File: config.mk
export PLATFORM = asap7
export DESIGN_NAME = seg_scan_driver
export DESIGN_NICKNAME = d
export VERILOG_FILES = /design/src/rtl/seg_scan_driver.sv
export SDC_FILE = /design/constraint.sdc
export NUM_CORES = 1
export LEC_CHECK = 0
export BUFFER_PORTS_ARGS = -buffer_cell BUFx2_ASAP7_75t_R
export CAP_MARGIN = 20
export CORE_ASPECT_RATIO = 0.7
export CORE_MARGIN = 2.5
export CORE_UTILIZATION = 24
export CORNER = WC
export DETAILED_ROUTE_END_ITERATION = 7
export GPL_TIMING_DRIVEN = 0
export SETUP_SLACK_MARGIN = 2.0
export SKIP_LAST_GASP = 1
export SLEW_MARGIN = 25
export SYNTH_ARGS = -nofsm -noshare
export SYNTH_HDL_FRONTEND = slang
export SYNTH_SLANG_ARGS = --single-unit
File: constraint.sdc
# times in ps, capacitances in fF
create_clock -name clk -period 1470 [get_ports clk]
set_clock_uncertainty 20 [all_clocks]
set_input_delay 294 -clock clk [delete_from_list [all_inputs] [get_ports clk]]
set_output_delay 294 -clock clk [all_outputs]
set_load 2 [all_outputs]
File: src/rtl/seg_scan_driver.sv
// Four-digit multiplexed hex display scanner with a double-buffered load port.
// Define SEG_LEADING_ZERO_BLANK_EN to blank leading zero digits (digit 0 always lit).
module seg_scan_driver #(
    parameter int DIV   = 50000,
    parameter int BLANK = 16
) (
    input  logic        clk,
    input  logic        rst_n,
    input  logic        load_valid,
    input  logic [15:0] load_value,
    output logic        load_ready,
    output logic [3:0]  digit_data,
    output logic [1:0]  digit_idx,
    output logic [3:0]  anode_n,
    output logic        frame_tick
);

    localparam int CNT_MAX = (DIV > BLANK) ? DIV : BLANK;
    localparam int CNT_W   = (CNT_MAX > 1) ? $clog2(CNT_MAX) : 1;
    localparam logic [CNT_W-1:0] DIV_LAST   = CNT_W'(DIV - 1);
    localparam logic [CNT_W-1:0] BLANK_LAST = CNT_W'(BLANK - 1);

    typedef enum logic {
        S_BLANK,
        S_ON
    } state_t;

    state_t           state;
    state_t           state_nxt;
    logic [CNT_W-1:0] cnt;
    logic [15:0]      disp;
    logic [15:0]      shadow;
    logic             pending;

    logic             blank_done;
    logic             on_done;
    logic             load_fire;
    logic             commit;
    logic [1:0]       idx_nxt;
    logic [15:0]      disp_nxt;
    logic             digit_lit;

    function automatic logic [3:0] nibble(input logic [15:0] value, input logic [1:0] idx);
        logic [3:0] n;
        case (idx)
            2'd0:    n = value[3:0];
            2'd1:    n = value[7:4];
            2'd2:    n = value[11:8];
            default: n = value[15:12];
        endcase
        return n;
    endfunction

    assign blank_done = (state == S_BLANK) && (cnt == BLANK_LAST);
    assign on_done    = (state == S_ON)    && (cnt == DIV_LAST);
    assign frame_tick = on_done && (digit_idx == 2'd3);
    assign load_ready = !pending;
    assign load_fire  = load_valid && load_ready;
    // A load accepted in the frame_tick cycle has pending=0 here, so it waits a full frame.
    assign commit     = frame_tick && pending;
    assign idx_nxt    = digit_idx + 2'd1;
    assign disp_nxt   = commit ? shadow : disp;

    // State register
    always_ff @(posedge clk) begin
        // NOTE: sequential state uses non-blocking assignments so every register
        // samples pre-edge values, independent of statement order.
        if (!rst_n) begin
            state <= S_BLANK;
        end else begin
            state <= state_nxt;
        end
    end

    // Next-state logic
    always_comb begin
        // NOTE: default first so every path assigns state_nxt and no latch is inferred.
        state_nxt = state;
        case (state)
            S_BLANK: if (blank_done) state_nxt = S_ON;
            S_ON:    if (on_done)    state_nxt = S_BLANK;
            default: state_nxt = S_BLANK;
        endcase
    end

    // Slot counter, scan index and display buffers
    always_ff @(posedge clk) begin
        if (!rst_n) begin
            cnt        <= '0;
            digit_idx  <= 2'd0;
            digit_data <= 4'h0;
            disp       <= 16'h0000;
            shadow     <= 16'h0000;
            pending    <= 1'b0;
        end else begin
            cnt <= (blank_done || on_done) ? '0 : cnt + 1'b1;

            if (on_done) begin
                digit_idx  <= idx_nxt;
                digit_data <= nibble(disp_nxt, idx_nxt);
            end

            disp <= disp_nxt;

            if (load_fire) begin
                shadow  <= load_value;
                pending <= 1'b1;
            end else if (commit) begin
                pending <= 1'b0;
            end
        end
    end

`ifdef SEG_LEADING_ZERO_BLANK_EN
    always_comb begin
        digit_lit = 1'b1;
        case (digit_idx)
            2'd1:    digit_lit = |disp[15:4];
            2'd2:    digit_lit = |disp[15:8];
            2'd3:    digit_lit = |disp[15:12];
            default: digit_lit = 1'b1;
        endcase
    end
`else
    assign digit_lit = 1'b1;
`endif

    // Output decode: at most one anode low, only during the ON window
    always_comb begin
        anode_n = 4'b1111;
        if (state == S_ON && digit_lit) begin
            anode_n[digit_idx] = 1'b0;
        end
    end

endmodule

After elaboration in Yosys (flattened, before gate mapping)
Cells that the tools add are included.
Widths: inputs -> output; s select.
Word-level totals
  output and inout bits: 12
  input port bits: 19
  flip-flop bits (word level): 56
  logic and storage cells: 40
Cells by class
  bitwise operators: 3
  muxes and demuxes: 10
  $lt $le $gt $ge: 2
  reduce and logical (&&, ||, !) cells: 11
  $add $sub $neg: 2
  equality and inequality tests: 5
Operators with widths (number)
  $add 16x1->16 const B: 1
  $eq 16x16->1 const B: 1
  $eq 16x4->1 const B: 1
  $mux 16: 1
  $pmux 4 s3: 1
  $logic_and 1x1->1: 6
  $mux 1: 5
  $eq 2x2->1 const B: 2
  $mux 4: 1
  $not 4->4: 1
  $lt 2x3->1 const B: 1
  $add 2x1->2 const B: 1
  $demux 1 s2: 1
  $eq 2x1->1 const B: 1
  $ge 2x1->1 const B: 1
  $logic_not 2->1: 1
  $not 1->1: 2
  $pmux 1 s2: 1
  $reduce_bool 2->1: 1
  $reduce_or 2->1: 1
  $logic_not 1->1: 1
  $logic_or 1x1->1: 1

Logic depth before layout (Yosys ltp)
Gate-level depths: netlist of run 1.
  word-level depth: 6
  gate-level depth with buffers: 9
  depth with buffers taken out: 5

Worst setup path after synthesis of run 1
Ideal clock, no wire load.
  kind: flip-flop to output port
  start point: register cnt[0]
  end point: output port frame_tick
  arrival: 375.2 ps
  path buffers: 2
  stages on the path, launching flop included: 7
  path slack: 780.8 ps
  required time: 1156.0 ps
  cells stage by stage: DFFHQNx1 -> OR4x1 -> OR5x1 -> BUFx6f -> NOR2x1 -> BUFx2 -> AND2x2
Between the ends
  cells in the longest elaborated chain, start to end: 3
RTL lines
  start, declared: RTL line 30  | logic [CNT_W-1:0] cnt;
  start signal, assigned: RTL line 96  | cnt <= (blank_done || on_done) ? '0 : cnt + 1'b1;
  $eq 16x16->1: RTL line 55  | assign on_done = (state == S_ON) && (cnt == DIV_LAST);
  $logic_and 1x1->1: RTL line 55
  $logic_and 1x1->1: RTL line 56  | assign frame_tick = on_done && (digit_idx == 2'd3);
  end, declared: RTL line 15  | output logic frame_tick
No other way between the ends.

Final worst setup path of run 1
Ends and elaborated chain as after synthesis.

==> impl_metrics.ini, run 1 <==
[run_status]
status = completed

[sta]
max_freq_mhz = 1180
slew_viol_final = 0
setup_viol = 0
setup_tns_ps = 0
min_period_ps = 844
worst_pin_slew_ps = 93.5
finalCritPeriodShare_pct = 57.4
grt_setup_unrepaired = no
relSlewSlack_pct = 70.8
hold_viol = 0

[setup_path]
r2r_slack_ps = 975
worstPathArrival_ps = 530
critical_path_required_ps = 1156
regToRegStartpoint = cnt[0]
cp_max_fo = 10
max_stage_delay_ps = 111
critPathBufInv = 3
r2r-end = cnt[15]
slowest_stage = DFFHQNx1
cp_cell_sequence = OR4x1, OR5x1, BUFx6f, NOR2x1, BUFx2, AND2x2, BUFx2
worstSetupPathType = flop to output port
crit_top_cell = BUFx2
startpoint_type = flop
rr_worst_depth = 6
setup.worst_path.end_class = output port
cp_top_family = simple AND/OR/NAND/NOR gates

[synthesis]
synthesis.instances = 297
synth-async-reset-ratio_pct = 0
synth-seq-cells = 56
yosysSeqAreaShare_pct = 41.8
ys_top_cells_by_area = DFFHQNx1, OA211x2, NAND2x1
yosysWarnings = 1
synth_nets = 316
yosysTopAreaCell = DFFHQNx1
syn_area_per_cell_um2 = 0.131
syn_area_um2 = 39.0
synth.distinct_cells = 25
netlist.area_leader.share_pct = 41.8
ys.flop_type = DFFHQNx1

[power_and_ir_drop]
peakVddDrop_mv = 0.400
power_per_cell_area_mw_per_mm2 = 1380
p_leak_nw = 634

[cells_and_area]
areaGrowthSynthToFinish_pct = 13.9
layout.nets = 353
drive_above_1_share_pct = 48.7
final_util_pct = 28.6
insertedDiodeCount = 0
n_fill_cell = 701

[flow_run]
maxCapViolCount = 0

[global_routing]
grt_overflow = 0
grt_max_degree = 20
grt_use_total_pct = 2.95
grt_pass1_wl_mm = 1.18
grt_pass1_vias = 2287

[floorplanning]
core-area_um2 = 156
die_h_um = 15.7
die_w_um = 20.2
rows = 38
start_util_pct = 25.1
io_pins = 31
dieArea_um2 = 317

[route]
wirelength_um = 773
drt-initial-drc-count = 96
drc_errors = 0
wl_per_cell_um = 1.88
first_pass_iters = 3
num_vias = 2484
ant_nets = 0
vias_per_cell = 6.04

[clock_tree]
cts_tree = done
hold_buffers = 0
cts_setup_buffers = 0
clock_sinks = 56
clk_path_buf_depth = 2
cts_root_buf = BUFx4
clk_pin_slew_ps = 49
clock_latency_ps = 91
h-tree-depth = 2
cts-resized-gates = 0
cts_buffers = 5

[place]
globalplace.congestion = 0.515
dp_hpwl_um = 621
portBuffers = 30

[hold_path]
min_from = cnt[3]
min_to = cnt[3]
hold_class = flop to flop
whs_path_depth = 2
[cell usage in the layout, fill, tap and decap left out]
cell,synthesis,layout
AO21x1,1,1
OR3x1,10,10
OR4x1,7,7
OA211x2,39,39
INVx5,0,2
DFFHQNx1,56,56
BUFx3,5,5
OR2x2,8,8
OA21x2,9,9
BUFx2,35,65
AND2x2,8,8
NAND3x1,1,1
NAND2x1,47,47
AND3x1,10,10
AND4x1,3,3
XNOR2x2,1,1
XOR2x2,5,5
NOR2x2,1,1
NOR2x1,3,3
OAI21x1,8,8
BUFx12f,1,1
OA222x2,3,3
BUFx4,0,5
OR5x1,1,1
AND3x2,1,1
BUFx6f,9,9
CKINVDCx5p33,0,1
INVx1,25,25
[registers in the layout (all words and copies together) (netlist names)]
signal      count
state           1
digit_idx       2
shadow         16
disp           16
digit_data      4
pending         1
cnt            16
[metrics by stage]
step                      hold slack, ps  instance area (um^2)  power, mW  setup WS (ps)  instances
after floorplan                     76.1                  39.0     0.0432            781        297
after global placement              81.2                  43.4     0.0445            726        403
after detailed placement            81.2                  43.4     0.0445            727        403
after CTS                           81.4                  44.5     0.0619            619        411
after global routing                86.4                  44.5     0.0632            603        411
final                               81.5                  44.5     0.0614            626        411
[Yosys cell counts (3+ instances only)]
library cell and count:
AND2x2 8, AND3x1 10, AND4x1 3, BUFx2 35, BUFx3 5, BUFx6f 9
DFFHQNx1 56, INVx1 25, NAND2x1 47, NOR2x1 3, OA211x2 39, OA21x2 9
OA222x2 3, OAI21x1 8, OR2x2 8, OR3x1 10, OR4x1 7, XOR2x2 5
[worst min-delay path: stages, from the launching register on]
cell and delay [ps]:
DFFHQNx1 87, NAND2x1 16, AND4x1 26
[cells by family (layout without fill, tap and decap cells)]
group / count (synthesis) / count (layout) / share of synthesized area, %
AO/OA/AOI/OAI: 60 / 60 / 18.0
XOR/XNOR: 6 / 6 / 2.47
buffers and inverters: 75 / 113 / 14.5
flip-flops: 56 / 56 / 41.8
AND/OR/NAND/NOR: 100 / 100 / 23.2
[cell type report]
cell class / count / area (um^2) / share of cell area, %
inverters: 25 / 1.09 / 2.46
repair buffers: 30 / 2.19 / 4.92
plain buffers: 50 / 4.56 / 10.3
clock inverters: 3 / 0.525 / 1.18
multi-input cells: 166 / 17.0 / 38.3
flip-flops and latches: 56 / 16.3 / 36.7
well taps: 76 / 2.22 / 4.98
clock buffers: 5 / 0.510 / 1.15
[routing by layer]
metal | global-route usage [%] | routed length [um]
M2 | 7.86 | 403
M3 | 4.04 | 267
M4 | 1.58 | 70
M5 | 1.18 | 32
M6 | 0 | 0
M7 | 0 | 0
[how the worst max path moves through the flow]
| stage | slack (ps) | cells past startpoint | from | end |
|---|---|---|---|---|
| CTS | 619 | 7 | cnt[0] | frame_tick |
| floorplan | 781 | 6 | cnt[0] | frame_tick |
| detailed placement | 727 | 7 | cnt[0] | frame_tick |
| finish | 626 | 7 | cnt[0] | frame_tick |
| global placement | 726 | 7 | cnt[0] | frame_tick |
| global route | 603 | 7 | cnt[0] | frame_tick |
[where the power goes]
group	switching (mW)	internal [mW]	total, mW
combinational	0.00209	0.00293	0.00550
clock	0.0124	0.00605	0.0184
sequential	0.000914	0.0364	0.0375
total	0.0154	0.0454	0.0614
No activity file was read; power rests on OpenSTA's default activity.
==> run 2: changes to the inputs <==
- ABC_AREA: unset -> 1
- clock period: 1470 -> 718 ps (I/O delays scaled with it)
==> run 2 against run 1 <==
Count of clock-buffer cells in the layout is 1 higher. Highest routed layer unchanged. Setup slack got worse by 530 ps. Final area grew 7.6%.
==> impl_metrics.ini, run 2 <==
[run_status]
status = completed

[synthesis]
synthTopCellsByCount = DFFHQNx1, NAND2x1, INVx1
yosysTopAreaCell = DFFHQNx1
ys_top_cells_by_area = DFFHQNx1, NAND2x1, AOI21x1
synth.distinct_cells = 28
syn_area_um2 = 42.4
synth-seq-cells = 56
synth_nets = 345
syn_area_per_cell_um2 = 0.130
synthesis.instances = 326
yosysMostFrequentCell = DFFHQNx1
yosysWarnings = 1
ys.flop_type = DFFHQNx1
yosysSeqAreaShare_pct = 38.5
synth-async-reset-ratio_pct = 0
netlist.area_leader.share_pct = 38.5

[route]
wl_per_cell_um = 1.87
drt-initial-drc-count = 35
drc_errors = 0
ant_nets = 0
wl_m4_um = 70
highest_layer = M5
vias_per_cell = 6.27
routed-wl-m3_um = 301
num_vias = 2782
first_pass_iters = 4
drt-m2-wl_um = 425
wirelength_um = 829

[floorplanning]
io_pins = 31
dieArea_um2 = 337
rows = 40
die_w_um = 20.9
core-area_um2 = 171
start_util_pct = 24.8
die_h_um = 16.1

[global_routing]
grt_max_degree = 19
grt_overflow = 0
grt_use_total_pct = 3.03
grt_pass1_wl_mm = 1.32
grt_pass1_vias = 2534

[sta]
setup_tns_ps = 0
setup_viol = 0
relSlewSlack_pct = 50.5
max_freq_mhz = 1620
worst_pin_slew_ps = 159
slew_viol_final = 0
grt_setup_unrepaired = no
min_period_ps = 618
layout_setup_ws_ps = 99.9
hold_viol = 0
finalCritPeriodShare_pct = 86.1

[place]
portBuffers = 30
preCtsSetupSlack_ps = 203
globalplace.congestion = 0.529
dp_hpwl_um = 675

[clock_tree]
hold_buffers = 0
clk_path_buf_depth = 2
cts_buffers = 5
clk_pin_slew_ps = 50
cts_tree = done
cts_root_buf = BUFx4
h-tree-depth = 2
cts_setup_buffers = 0
cts-resized-gates = 0
clock_latency_ps = 88
clock_sinks = 56

[setup_path]
cp_cell_sequence = NAND2x1, NOR2x1, NAND2x1, NOR2x1, NAND3x2, INVx1, BUFx2
setup.worst_path.end_class = output port
slowest_stage = DFFHQNx1
startpoint_type = flop
worstSetupPathType = flop to output port
critical_path_required_ps = 554
worstPathArrival_ps = 455
cp_max_fo = 10
max_stage_delay_ps = 115
r2r_slack_ps = 194

[power_and_ir_drop]
p_leak_nw = 593
peakVddDrop_mv = 0.719
power_per_cell_area_mw_per_mm2 = 2730

[cells_and_area]
layout_common_cells = DFFHQNx1, BUFx2, NAND2x1
final_common_cell = DFFHQNx1
drive_above_1_share_pct = 36.0
top_regs = cnt: 16 flops, disp: 16 flops, shadow: 16 flops
n_fill_cell = 755
insertedDiodeCount = 0
layout.nets = 382
areaGrowthSynthToFinish_pct = 12.9

[hold_path]
hold_class = flop to flop

[flow_run]
maxCapViolCount = 0
run 2: cell types whose count changed after synthesis, moves of 10 or more:
cell and delta:
OA211x2 -23, BUFx2 -12, AO21x1 +17, AOI21x1 +25, NOR2x1 +17, OR3x1 -10
run 2: kinds of logic (layout without fill, tap and decap cells):
kind of cell	Yosys count	count (layout)	synth area share, %
and+or+nand+nor	119	119	29.3
AOI/OAI and AO/OA	86	86	22.0
buffers and inverters	63	101	9.39
DFF	56	56	38.5
xor gates and xnor gates	2	2	0.757
run 2: cell type report:
class	count	area (um^2)	area share (%)
plain buffers	27	2.27	4.75
clock buffers	6	0.714	1.49
clock inverters	2	0.219	0.457
inverters	36	1.71	3.56
multi-input cells	207	22.1	46.2
flip-flops and latches	56	16.3	34.1
well taps	80	2.33	4.88
repair buffers	30	2.19	4.57
run 2: final timing paths:
check,startpoint,endpoint,depth (start not counted)
setup / recovery,cnt[13],frame_tick,7
setup reg to reg,cnt[8],digit_data[1],11
hold reg to reg,cnt[2],cnt[2],2
hold / removal,cnt[2],cnt[2],2
run 2: critical path, delay by kind of cell (launching register included):
kind / cells / cell delay, ps
flip-flops: 1 / 115
AND/OR/NAND/NOR: 5 / 181
buffers and inverters: 2 / 68
run 2: through the flow:
| step | hold WS [ps] | instances | total power, mW | utilization (%) | instance area (um^2) |
|---|---|---|---|---|---|
| after detailed placement | 79.0 | 436 | 0.0934 | 27.5 | 46.9 |
| final | 78.3 | 444 | 0.131 | 28.0 | 47.9 |
| after CTS | 79.3 | 444 | 0.132 | 28.0 | 47.9 |
| after global routing | 81.1 | 444 | 0.134 | 28.0 | 47.9 |
| after global placement | 78.6 | 436 | 0.0933 | 27.5 | 46.9 |
| after floorplan | 75.0 | 326 | 0.0902 | - | 42.4 |
run 2: report_power, final:
group          leakage (nW)  switching [mW]  total (mW)  internal (mW)
Clock                  16.4          0.0244      0.0406         0.0162
Combinational           430         0.00622      0.0132        0.00651
Sequential              146         0.00215      0.0770         0.0747
run 2: metal layers:
layer / global-route usage, % / up-vias
M5: 1.03 / 0
M7: 0 / -
M2: 8.10 / 1528
M3: 4.39 / 103
M6: 0 / 0
M4: 1.50 / 15
M1: - / 1136
